File: src/rtl/cla_pipe_addsub.sv
// Two-stage pipelined carry-lookahead adder/subtractor with valid/ready handshake.
// S1 registers per-bit generate/propagate/xor terms; S2 resolves two-level lookahead carries.
module cla_pipe_addsub #(
    parameter int WIDTH = 16
) (
    input  logic             clk,
    input  logic             reset_n,
    input  logic             in_valid,
    output logic             in_ready,
    input  logic             in_op,
    input  logic [WIDTH-1:0] in_a,
    input  logic [WIDTH-1:0] in_b,
    input  logic             in_ci,
    output logic             out_valid,
    input  logic             out_ready,
    output logic [WIDTH-1:0] out_s,
    output logic             out_co,
    output logic             out_ovf
);

    localparam int GROUPS = WIDTH / 4;

    logic             s1_vld_q, s1_vld_d;
    logic [WIDTH-1:0] g_q, g_d;
    logic [WIDTH-1:0] p_q, p_d;
    logic [WIDTH-1:0] x_q, x_d;
    logic             c0_q, c0_d;
    logic             a_msb_q, a_msb_d;
    logic             b_msb_q, b_msb_d;

    logic             out_vld_q, out_vld_d;
    logic [WIDTH-1:0] s_q, s_d;
    logic             co_q, co_d;
    logic             ovf_q, ovf_d;

    logic             out_load;
    logic             in_fire;
    logic [WIDTH-1:0] b_mod;

    logic [GROUPS-1:0] grp_g;
    logic [GROUPS-1:0] grp_p;
    logic [GROUPS:0]   grp_c;
    logic [WIDTH-1:0]  carry;
    logic [WIDTH-1:0]  sum;
    logic [3:0]        gk;
    logic [3:0]        pk;
    logic              term;
    logic              acc;

    assign out_load = !out_vld_q || out_ready;
    assign in_ready = !s1_vld_q || out_load;
    assign in_fire  = in_valid && in_ready;

    always_comb begin
        b_mod    = in_op ? ~in_b : in_b;
        s1_vld_d = in_ready ? in_valid : s1_vld_q;
        g_d      = g_q;
        p_d      = p_q;
        x_d      = x_q;
        c0_d     = c0_q;
        a_msb_d  = a_msb_q;
        b_msb_d  = b_msb_q;
        if (in_fire) begin
            g_d     = in_a & b_mod;
            p_d     = in_a | b_mod;
            x_d     = in_a ^ b_mod;
            c0_d    = in_op ? 1'b1 : in_ci;
            a_msb_d = in_a[WIDTH-1];
            b_msb_d = b_mod[WIDTH-1];
        end
    end

    // Group carries are flattened sum-of-products over all lower groups, so no
    // carry ripples from one group into the next.
    always_comb begin
        grp_g = '0;
        grp_p = '0;
        grp_c = '0;
        carry = '0;
        gk    = '0;
        pk    = '0;
        term  = 1'b0;
        acc   = 1'b0;
        for (int k = 0; k < GROUPS; k++) begin
            gk = g_q[4*k +: 4];
            pk = p_q[4*k +: 4];
            grp_g[k] = gk[3] | (pk[3] & gk[2]) | (pk[3] & pk[2] & gk[1])
                     | (pk[3] & pk[2] & pk[1] & gk[0]);
            grp_p[k] = &pk;
        end
        grp_c[0] = c0_q;
        for (int k = 0; k < GROUPS; k++) begin
            term = c0_q;
            for (int j = 0; j <= k; j++) term = term & grp_p[j];
            acc = term;
            for (int j = 0; j <= k; j++) begin
                term = grp_g[j];
                for (int m = j + 1; m <= k; m++) term = term & grp_p[m];
                acc = acc | term;
            end
            grp_c[k+1] = acc;
        end
        for (int k = 0; k < GROUPS; k++) begin
            gk = g_q[4*k +: 4];
            pk = p_q[4*k +: 4];
            carry[4*k]   = grp_c[k];
            carry[4*k+1] = gk[0] | (pk[0] & grp_c[k]);
            carry[4*k+2] = gk[1] | (pk[1] & gk[0]) | (pk[1] & pk[0] & grp_c[k]);
            carry[4*k+3] = gk[2] | (pk[2] & gk[1]) | (pk[2] & pk[1] & gk[0])
                         | (pk[2] & pk[1] & pk[0] & grp_c[k]);
        end
    end

    assign sum = x_q ^ carry;

    // Flags hold their last value when the output register empties.
    always_comb begin
        out_vld_d = out_vld_q;
        s_d       = s_q;
        co_d      = co_q;
        ovf_d     = ovf_q;
        if (out_load) begin
            out_vld_d = s1_vld_q;
            if (s1_vld_q) begin
                s_d   = sum;
                co_d  = grp_c[GROUPS];
                ovf_d = (a_msb_q == b_msb_q) && (sum[WIDTH-1] != a_msb_q);
            end
        end
    end

    always_ff @(posedge clk or negedge reset_n) begin
        if (!reset_n) begin
            s1_vld_q  <= 1'b0;
            g_q       <= '0;
            p_q       <= '0;
            x_q       <= '0;
            c0_q      <= 1'b0;
            a_msb_q   <= 1'b0;
            b_msb_q   <= 1'b0;
            out_vld_q <= 1'b0;
            s_q       <= '0;
            co_q      <= 1'b0;
            ovf_q     <= 1'b0;
        end else begin
            s1_vld_q  <= s1_vld_d;
            g_q       <= g_d;
            p_q       <= p_d;
            x_q       <= x_d;
            c0_q      <= c0_d;
            a_msb_q   <= a_msb_d;
            b_msb_q   <= b_msb_d;
            out_vld_q <= out_vld_d;
            s_q       <= s_d;
            co_q      <= co_d;
            ovf_q     <= ovf_d;
        end
    end

    assign out_valid = out_vld_q;
    assign out_s     = s_q;
    assign out_co    = co_q;
    assign out_ovf   = ovf_q;

endmodule

File: config.mk
export PLATFORM = asap7
export DESIGN_NAME = cla_pipe_addsub
export DESIGN_NICKNAME = d
export VERILOG_FILES = /design/src/rtl/cla_pipe_addsub.sv
export SDC_FILE = /design/constraint.sdc
export NUM_CORES = 1
export LEC_CHECK = 0
export BUFFER_PORTS_ARGS = -buffer_cell BUFx2_ASAP7_75t_R
export CAP_MARGIN = 20
export CORE_MARGIN = 2
export CORE_UTILIZATION = 30
export CORNER = BC
export CTS_BUF_LIST = BUFx16f_ASAP7_75t_R
export DETAILED_ROUTE_END_ITERATION = 7
export PLACE_DENSITY = 0.48
export REMOVE_ABC_BUFFERS = 1
export SETUP_SLACK_MARGIN = 2.0
export SYNTH_ARGS = -nofsm -noshare
export SYNTH_HDL_FRONTEND = slang
export SYNTH_SLANG_ARGS = --single-unit
File: constraint.sdc
# times in ps, capacitances in fF
create_clock -name clk -period 350 [get_ports clk]
set_clock_uncertainty 20 [all_clocks]
set_input_delay 70 -clock clk [delete_from_list [all_inputs] [get_ports clk]]
set_output_delay 70 -clock clk [all_outputs]
set_load 1 [all_outputs]
==> results.md, run 1 <==
- Number of buffers inserted during clock tree synthesis: 9
- Remaining design rule violation count: 0
- Worst Path Max Fanout: 5
- Buffer cell driving the clock tree root: BUFx16f_ASAP7_75t_R
- Worst setup path startpoint: c0_q$_DFFE_PN0P_
- Kind of start point of the critical path: register
- Fraction of final layout cells with drive strength greater than 1: 38.16%
- Worst relative slew slack: 68.61%
- Routed wire length on M3: 490 um
- Wire length per cell: 1.863 um
- Setup TNS: 0 ps
- Hold Crit Start: out_co$_DFFE_PN0P_
- Uppermost routed layer: M5
- Detailed-routing wirelength on M2: 459 um
- Placed wire-length estimate: 780.3 um
- Number of rows created at floorplan: 49
- Endpoints failing setup: 0
- Syn Inst Count: 346
- Clk pin slew, worst setup/hold paths: 8 ps
- Vias: 3440
- Warnings, synthesis: 1
- Vias per cell: 5.983
- Post-route standard cell area excluding fillers: 66.70 um^2
- Multi-input gate area in the final layout: 24.30 um^2
- Combined area of all synthesized cells: 54.02 um^2
- Hold Path Class: reg2reg
- Clock tree from TritonCTS: built
- Wire length of the first global-routing pass: 1694 um
- Number of DRC markers in iteration 0: 101
- Cts-stage hold buffer count: 0
- Width of the die: 17.42 um
- Total power per unit cell area: 16180 mW/mm^2
- Count of fill cells added during filler insertion: 903
- Beginning of the worst register-to-register path: c0_q$_DFFE_PN0P_
- Number of maximum-capacitance constraint violations: 0
- Number of H-tree levels: 3
- Number of pins exceeding their max-slew limit in the final report: 0
- Number of buffers added for setup after CTS: 0
- Final #Nets: 512
- Worst EP arrival: 252 ps
- Die height: 17.42 um
- Max Freq: 3.997 GHz
- Number of optimization iterations in the first detailed-route pass: 3
- Highest ir drop seen on vdd: 0.003263 V
- Number of failing hold endpoints at the final stage: 0
- Largest buffer count on any clock path: 2
- Die area: 303.4 um^2
- Routability Congestion: 0.5415
- Result of the run: finished clean
- Resize count post-CTS: 0
- Total I/O pin count: 58
- Routed Antenna Nets: 0
- Area after detailed placement: 63.55 um^2
- Starting density of the core: 30.61%
- Global-route usage over all layers: 4.454%
- Commonest non-fill, non-tap cells in the layout: DFFASRHQNx1_ASAP7_75t_R, TIEHIx1_ASAP7_75t_R, BUFx2_ASAP7_75t_R, OA21x2_ASAP7_75t_R, INVx1_ASAP7_75t_R
- Vias in the first global route: 3288
- Share of synthesized area occupied by flip-flops and latches: 49.82%
- Storage element area: 26.91 um^2
- Period Utilization, post-route: 71.48%
- Crit path kind: reg2reg
- Proportion of netlist area held by the largest area contributor: 49.82%
- Tightest Pin Transition: 100.5 ps
- CP required: 352 ps
- Average cell area after synthesis: 0.1561 um^2
- Area growth syn-to-layout: 23.48%
- Final antenna diode count: 0
- Leakage power total: 33.90 nW
- Yosys reg bits: 71
- Count of unique library cells instantiated by Yosys: 25
- Length of routed M4 wiring: 81 um
- Clock insertion delay at the later pin of the skew report: 37 ps
- Num Clock Sinks: 71
- Congestion Overflow GR: 0
- Floorplan core area: 176.5 um^2
- Dominant cell type by area after synthesis: DFFASRHQNx1_ASAP7_75t_R
- DRT Wirelength: 1071 um
- I/O Buffers: 57
- Post-layout min period: 250.2 ps
- Ranking of synthesized cells by area: DFFASRHQNx1_ASAP7_75t_R, OA21x2_ASAP7_75t_R, XOR2x2_ASAP7_75t_R, OAI22x1_ASAP7_75t_R, AOI21x1_ASAP7_75t_R
- Element type at the critical path end: register
- Maximum number of pins on one net before global-route repair: 44
- Unrepaired setup endpoints after global routing: false
[kinds of logic (layout without fill, tap and decap cells)]
kind of cell / after synthesis / after routing / synth area share [%]
other: 1 / 71 / 0.08097
AOI/OAI and AO/OA: 112 / 112 / 22.94
DFF: 71 / 71 / 49.82
and+or+nand+nor: 78 / 78 / 12.85
xor gates and xnor gates: 31 / 31 / 9.204
buffers and inverters: 53 / 114 / 5.101
[sequential cells by signal, indices dropped and copies added (netlist names)]
register   count
g_q           16
out_ovf        1
c0_q           1
b_msb_q        1
x_q           16
p_q           16
s1_vld_q       1
out_s         16
out_co         1
out_valid      1
a_msb_q        1
[cell usage after synthesis, drive strengths merged]
| cell type | instances |
|---|---|
| OAI21 | 2 |
| OR2 | 3 |
| AOI211 | 1 |
| NAND2 | 21 |
| OR4 | 3 |
| AND3 | 2 |
| XNOR2 | 2 |
| AO21 | 19 |
| OA211 | 3 |
| OR3 | 9 |
| TIEHI | 1 |
| NOR2 | 20 |
| XOR2 | 29 |
| AOI21 | 16 |
| OA31 | 1 |
| INV | 38 |
| OAI22 | 16 |
| OA21 | 53 |
| DFFASRHQN | 71 |
| AND2 | 17 |
| AOI22 | 1 |
| BUF | 15 |
| OR5 | 1 |
| AND5 | 1 |
| AND4 | 1 |
[per-layer routing]
layer | track usage, % | vias to the layer above
M7 | 0 | -
M6 | 0 | 0
M5 | 1.382 | 0
M4 | 2.387 | 38
M3 | 8.286 | 111
M2 | 9.827 | 1962
M1 | - | 1329
[power breakdown]
part | switching (mW) | total (mW) | internal (mW)
clock | 0.131 | 0.368 | 0.236
combinational | 0.126 | 0.296 | 0.171
sequential | 0.0560 | 0.415 | 0.359
[through the flow]
step / setup WS (ps) / power, mW / util [%] / hold WS (ps) / instances
3_3_place_gp: 98.07 / 0.7196 / 36.02 / 19.82 / 561
5_1_grt: 94.27 / 1.116 / 37.80 / 19.56 / 575
6_report: 99.83 / 1.079 / 37.80 / 19.64 / 575
2_1_floorplan: 82.59 / 0.6420 / - / 17.24 / 401
3_5_place_dp: 96.41 / 0.7206 / 36.02 / 19.98 / 561
4_1_cts: 100.1 / 1.091 / 37.80 / 19.33 / 575
[area by class of cell]
cell class              count  share of cell area, %
clock buffers               9                  4.328
multi-input cells         221                  36.44
tie cells                  71                  4.656
clock inverters             5                 0.3934
flip-flops and latches     71                  40.35
repair buffers             62                  7.060
well taps                  98                  4.284
inverters                  38                  2.492
[final timing paths]
kind	to	slack, ps	cells after the start
setup / recovery	out_ovf$_DFFE_PN0P_	100	7
hold / removal	out_co$_DFFE_PN0P_	20	1
setup reg to reg	out_ovf$_DFFE_PN0P_	100	7
hold reg to reg	out_co$_DFFE_PN0P_	20	1
max in group asynchronous	g_q[9]$_DFFE_PN0P_	213	2
min in group asynchronous	g_q[13]$_DFFE_PN0P_	29	1
[worst max-delay path, cell delays in order, from the launching register on]
cell	delay (ps)
DFFASRHQNx1_ASAP7_75t_R	50
OA211x2_ASAP7_75t_R	27
OA31x2_ASAP7_75t_R	24
OA21x2_ASAP7_75t_R	20
OA21x2_ASAP7_75t_R	22
OA21x2_ASAP7_75t_R	24
OR4x1_ASAP7_75t_R	15
AND5x1_ASAP7_75t_R	30
Power figures use the tool's default switching activity.
==> run 2, diff against run 1 <==
PLACE_DENSITY = 0.5   (was 0.48)
clock period = 230 ps   (was 350 ps; I/O delays follow)
==> results.md, run 2 (synthesized netlist as in run 1, its figures left out) <==
- Result of the run: complete, but fails checks
- Violations in the final reports: negative setup slack
- Leakage power total: 36.37 nW
- Part of the total power dissipated in the clock network: 34.3%
- Vias: 3536
- Global-route usage over all layers: 4.641%
- Beginning of the worst register-to-register path: g_q[1]$_DFFE_PN0P_
- CP required: 231 ps
- Vias per cell: 5.845
- I/O Buffers: 57
- Unrepaired setup endpoints after global routing: true
- Width of the die: 17.42 um
- Worst Path Max Fanout: 5
- Net switching fraction of the power: 29.48%
- Worst relative slew slack: 80.73%
- Tightest Pin Transition: 61.65 ps
- Minimum setup slack in the final design: -5.093 ps
- Number of H-tree levels: 3
- Fraction of final layout cells with drive strength greater than 1: 42.21%
- Vias in the first global route: 3494
- Crit path kind: reg2reg
- Length of routed M4 wiring: 99 um
- Clock insertion delay at the later pin of the skew report: 38 ps
- Post-layout min period: 235.1 ps
- Kind of start point of the critical path: register
- Detailed-routing wirelength on M2: 455 um
- Fin cells: 605
- Die height: 17.42 um
- Cell-internal power: 1.201 mW
- Largest buffer count on any clock path: 2
- Hold-critical path depth: 3
- Wire length per cell: 1.821 um
- Starting density of the core: 30.61%
- Area after detailed placement: 65.95 um^2
- Worst Hold End: s1_vld_q$_DFFE_PN0P_
- Cells traversed along the worst timing path: OA211x2, OA31x2, OA21x2, OA21x2, OA21x2, NAND2x1, AND5x1
- Most frequent CP cell: OA21x2_ASAP7_75t_R
- Number of maximum-capacitance constraint violations: 0
- Floorplan core area: 176.5 um^2
- Count of fill cells added during filler insertion: 905
- Placed wire-length estimate: 847.7 um
- Number of rows created at floorplan: 49
- Relative contribution of sequential cells to total power: 36.7%
- Total power per unit cell area: 24460 mW/mm^2
- Commonest non-fill, non-tap cells in the layout: DFFASRHQNx1_ASAP7_75t_R, TIEHIx1_ASAP7_75t_R, BUFx2_ASAP7_75t_R, OA21x2_ASAP7_75t_R, INVx1_ASAP7_75t_R
- Clock tree from TritonCTS: built
- Number of pins exceeding their max-slew limit in the final report: 0
- Hold Crit Start: in_valid
- Number of buffers inserted during clock tree synthesis: 9
- Period Utilization, post-route: 102.2%
- Switching Power: 0.5021 mW
- Number of failing hold endpoints at the final stage: 0
- Final antenna diode count: 0
- Number of DRC markers in iteration 0: 52
- Buffer cell driving the clock tree root: BUFx16f_ASAP7_75t_R
- Slowest cell on the critical path: DFFASRHQNx1_ASAP7_75t_R
- Highest ir drop seen on vdd: 0.005356 V
- Endpoints failing setup: 2
- Delay of the slowest cell on the worst path: 44 ps
- Routed Antenna Nets: 0
- Number of optimization iterations in the first detailed-route pass: 3
- Uppermost routed layer: M5
- Routability Congestion: 0.5171
- Congestion Overflow GR: 0
- Worst EP arrival: 236 ps
- Setup slack, reg-to-reg: -5 ps
- Total I/O pin count: 58
- Routed wire length on M3: 503 um
- Maximum number of pins on one net before global-route repair: 34
- Clk pin slew, worst setup/hold paths: 9 ps
- Placed Instances: 585
- DRT Wirelength: 1102 um
- Num Clock Sinks: 71
- Worst flop-to-flop path endpoint: out_ovf$_DFFE_PN0P_
- Max Freq: 4.254 GHz
- Post-route standard cell area excluding fillers: 69.63 um^2
- Element type at the critical path end: register
- Final #Nets: 540
- Worst Reg2Reg Path Length in Cells: 7
- Die area: 303.4 um^2
- Remaining design rule violation count: 0
- Resize count post-CTS: 0
- Logic gate share of total power: 29.0%
- Wire length of the first global-routing pass: 1800 um
- Area growth syn-to-layout: 28.91%
- Hold Path Class: in2reg
[run 2: changes by cell type in the layout (fill, tap and decap cells not counted), sizes merged]
cell and delta:
BUF +28, INV +2
[run 2: power by group through the flow]
| stage | clock network [mW] | registers [mW] | logic, mW |
|---|---|---|---|
| floorplan | 0 | 0.626 | 0.351 |
| global placement | 0 | 0.631 | 0.496 |
| detailed placement | 0 | 0.632 | 0.496 |
| CTS | 0.593 | 0.626 | 0.500 |
| global route | 0.610 | 0.632 | 0.524 |
| finish | 0.585 | 0.624 | 0.494 |
[run 2: critical path, delay by kind of cell (launching register included)]
family	cells	cell delay [ps]
compound gates	5	115
simple gates	2	39
flops	1	44
[run 2: worst max path at each step]
stage                    startpoint                  end  slack, ps
4_1_cts          g_q[1]$_DFFE_PN0P_  out_ovf$_DFFE_PN0P_         -8
2_1_floorplan  s1_vld_q$_DFFE_PN0P_   g_q[0]$_DFFE_PN0P_        -24
5_1_grt          g_q[1]$_DFFE_PN0P_  out_ovf$_DFFE_PN0P_        -12
3_3_place_gp     g_q[1]$_DFFE_PN0P_  out_ovf$_DFFE_PN0P_         -4
3_5_place_dp     g_q[1]$_DFFE_PN0P_  out_ovf$_DFFE_PN0P_         -8
6_report         g_q[1]$_DFFE_PN0P_  out_ovf$_DFFE_PN0P_         -5
[run 2: layout make-up]
type	count	area (um^2)	share of cell area (%)
inverter	38	1.662	2.387
clock inverter	7	0.4811	0.6910
sequential	71	26.91	38.65
clock buffer	9	2.887	4.146
tap	98	2.858	4.104
timing repair buffer	90	7.421	10.66
multi-input combinational	221	24.30	34.90
tie	71	3.106	4.460
[run 2: through the flow]
stage | hold WS [ps] | setup WS [ps] | utilization, % | TNS (ps) | power [mW]
floorplan | 9.097 | -23.98 | - | -670.4 | 0.9770
global placement | 19.24 | -4.291 | 37.37 | -4.291 | 1.127
detailed placement | 19.23 | -7.661 | 37.37 | -12.09 | 1.128
CTS | 0.3994 | -7.763 | 39.41 | -15.55 | 1.718
global route | 1.837 | -11.50 | 39.46 | -31.61 | 1.766
finish | 2.693 | -5.093 | 39.46 | -7.014 | 1.703
[run 2: timing repair]
action,in CTS,in global routing
endpoints found under the setup margin,7,9
setup buffers,1,1
hold endpoints to repair,17,0
pin swaps,8,6
hold buffers,2,0
[run 2: per-layer routing]
metal  GRT usage (%)  vias to the layer above
M5             1.833                        0
M1                 -                     1387
M2             10.42                     1950
M3             8.572                      162
M7                 0                        -
M6                 0                        0
M4             1.974                       37
==> run 3, diff against run 2 <==
clock period = 210 ps   (was 230 ps; I/O delays follow)
==> results.md, run 3 (synthesized netlist as in run 1, its figures left out) <==
- Endpoints failing setup: 12
- Maximum number of pins on one net before global-route repair: 22
- Buffer cell driving the clock tree root: BUFx16f_ASAP7_75t_R
- Post-layout min period: 234.5 ps
- Total power per unit cell area: 26210 mW/mm^2
- Highest ir drop seen on vdd: 0.005451 V
- Vias per cell: 5.775
- Number of failing hold endpoints at the final stage: 0
- Die height: 17.42 um
- Element type at the critical path end: register
- Number of rows created at floorplan: 49
- Placed wire-length estimate: 882.4 um
- Unrepaired setup endpoints after global routing: true
- Number of optimization iterations in the first detailed-route pass: 4
- Number of pins exceeding their max-slew limit in the final report: 0
- Setup TNS: -167.9 ps
- Result of the run: complete, but fails checks
- Number of buffers inserted during clock tree synthesis: 9
- Width of the die: 17.42 um
- Cells traversed along the worst timing path: OA211x2, OA31x2, OA21x2, OA21x2, OA21x2, NAND2x1, AND5x1
- Most frequent CP cell: OA21x2_ASAP7_75t_R
- Largest buffer count on any clock path: 2
- Final #Nets: 555
- Num Clock Sinks: 71
- Clock insertion delay at the later pin of the skew report: 37 ps
- Congestion Overflow GR: 0
- Total I/O pin count: 58
- Worst Path Max Fanout: 5
- Floorplan core area: 176.5 um^2
- I/O Buffers: 57
- Number of H-tree levels: 3
- Kind of start point of the critical path: register
- Violations in the final reports: negative setup slack
- Fraction of final layout cells with drive strength greater than 1: 43.74%
- Tightest Pin Transition: 71.50 ps
- Starting density of the core: 30.61%
- Routability Congestion: 0.5214
- Worst relative slew slack: 77.66%
- Period Utilization, post-route: 111.7%
- Total chip power: 1.855 mW
- Commonest non-fill, non-tap cells in the layout: DFFASRHQNx1_ASAP7_75t_R, TIEHIx1_ASAP7_75t_R, BUFx2_ASAP7_75t_R, OA21x2_ASAP7_75t_R, INVx1_ASAP7_75t_R
- Worst EP arrival: 236 ps
- Hold Path Class: in2reg
- Max Freq: 4.264 GHz
- Global-route usage over all layers: 4.742%
- Leakage power total: 37.32 nW
- Final antenna diode count: 0
- DRT Wirelength: 1128 um
- Slowest cell on the critical path: DFFASRHQNx1_ASAP7_75t_R
- Delay of the slowest cell on the worst path: 44 ps
- Routed Antenna Nets: 0
- Area growth syn-to-layout: 31.01%
- Clock tree from TritonCTS: built
- Wire length per cell: 1.828 um
- Vias: 3563
- Vias in the first global route: 3479
- Wire length of the first global-routing pass: 1817 um
- CP required: 211 ps
- Number of DRC markers in iteration 0: 47
- Crit path kind: reg2reg
- Number of maximum-capacitance constraint violations: 0
- Clk pin slew, worst setup/hold paths: 9 ps
- Minimum setup slack in the final design: -24.53 ps
- Remaining design rule violation count: 0
- Die area: 303.4 um^2
-- run 3: cell type report --
| type | count | area [um^2] |
|---|---|---|
| timing repair buffer | 105 | 8.748 |
| clock inverter | 4 | 0.2187 |
| inverter | 38 | 1.662 |
| clock buffer | 9 | 2.887 |
| tie | 71 | 3.106 |
| fill | 910 | 105.7 |
| multi-input combinational | 221 | 24.38 |
| tap | 98 | 2.858 |
| sequential | 71 | 26.91 |
-- run 3: path summary, 6_finish.rpt --
| path | from | endpoint | slack, ps | cells after the start |
|---|---|---|---|---|
| setup / recovery | g_q[1]$_DFFE_PN0P_ | out_ovf$_DFFE_PN0P_ | -25 | 7 |
| hold / removal | in_a[10] | x_q[10]$_DFFE_PN0P_ | 2 | 3 |
| setup reg to reg | g_q[1]$_DFFE_PN0P_ | out_ovf$_DFFE_PN0P_ | -25 | 7 |
| hold reg to reg | out_co$_DFFE_PN0P_ | out_co$_DFFE_PN0P_ | 19 | 1 |
| max in group asynchronous | reset_n | g_q[13]$_DFFE_PN0P_ | 111 | 3 |
| min in group asynchronous | reset_n | out_s[0]$_DFFE_PN0P_ | 3 | 2 |
-- run 3: what timing repair did --
item,4_1_cts,5_1_grt
endpoints found under the hold margin,19,0
setup buffers,0,4
pin swaps,22,6
hold buffers,5,0
resized for setup,0,2
setup endpoints to repair,12,25
-- run 3: per-layer routing --
metal	vias to the layer above	wire length, um	global-route usage [%]
M1	1414	-	-
M2	1966	475	10.77
M3	140	521	8.730
M4	41	83	1.780
M5	2	47	2.019
M6	0	0	0
M7	-	0	0
-- run 3: stage by stage --
step / instances / area, um^2 / util, % / setup WS (ps) / hold slack (ps)
floorplan: 401 / 55.99 / - / -43.98 / 5.097
global placement: 596 / 66.97 / 37.95 / -24.17 / 19.08
detailed placement: 596 / 66.97 / 37.95 / -26.03 / 19.04
CTS: 614 / 70.44 / 39.92 / -25.75 / 0.006148
global route: 617 / 70.77 / 40.11 / -28.88 / 0.8180
finish: 617 / 70.77 / 40.11 / -24.53 / 2.215
-- run 3: where the power goes --
| part | leakage (nW) | switching, mW | internal [mW] |
|---|---|---|---|
| sequential | 8.63 | 0.0839 | 0.598 |
| combinational | 25.6 | 0.234 | 0.331 |
| clock | 3.05 | 0.216 | 0.393 |
-- run 3: critical path: cells and delay by family, from the launching register on --
kind,cells,cell delay [ps]
compound gates,5,115
flops,1,44
simple gates,2,39
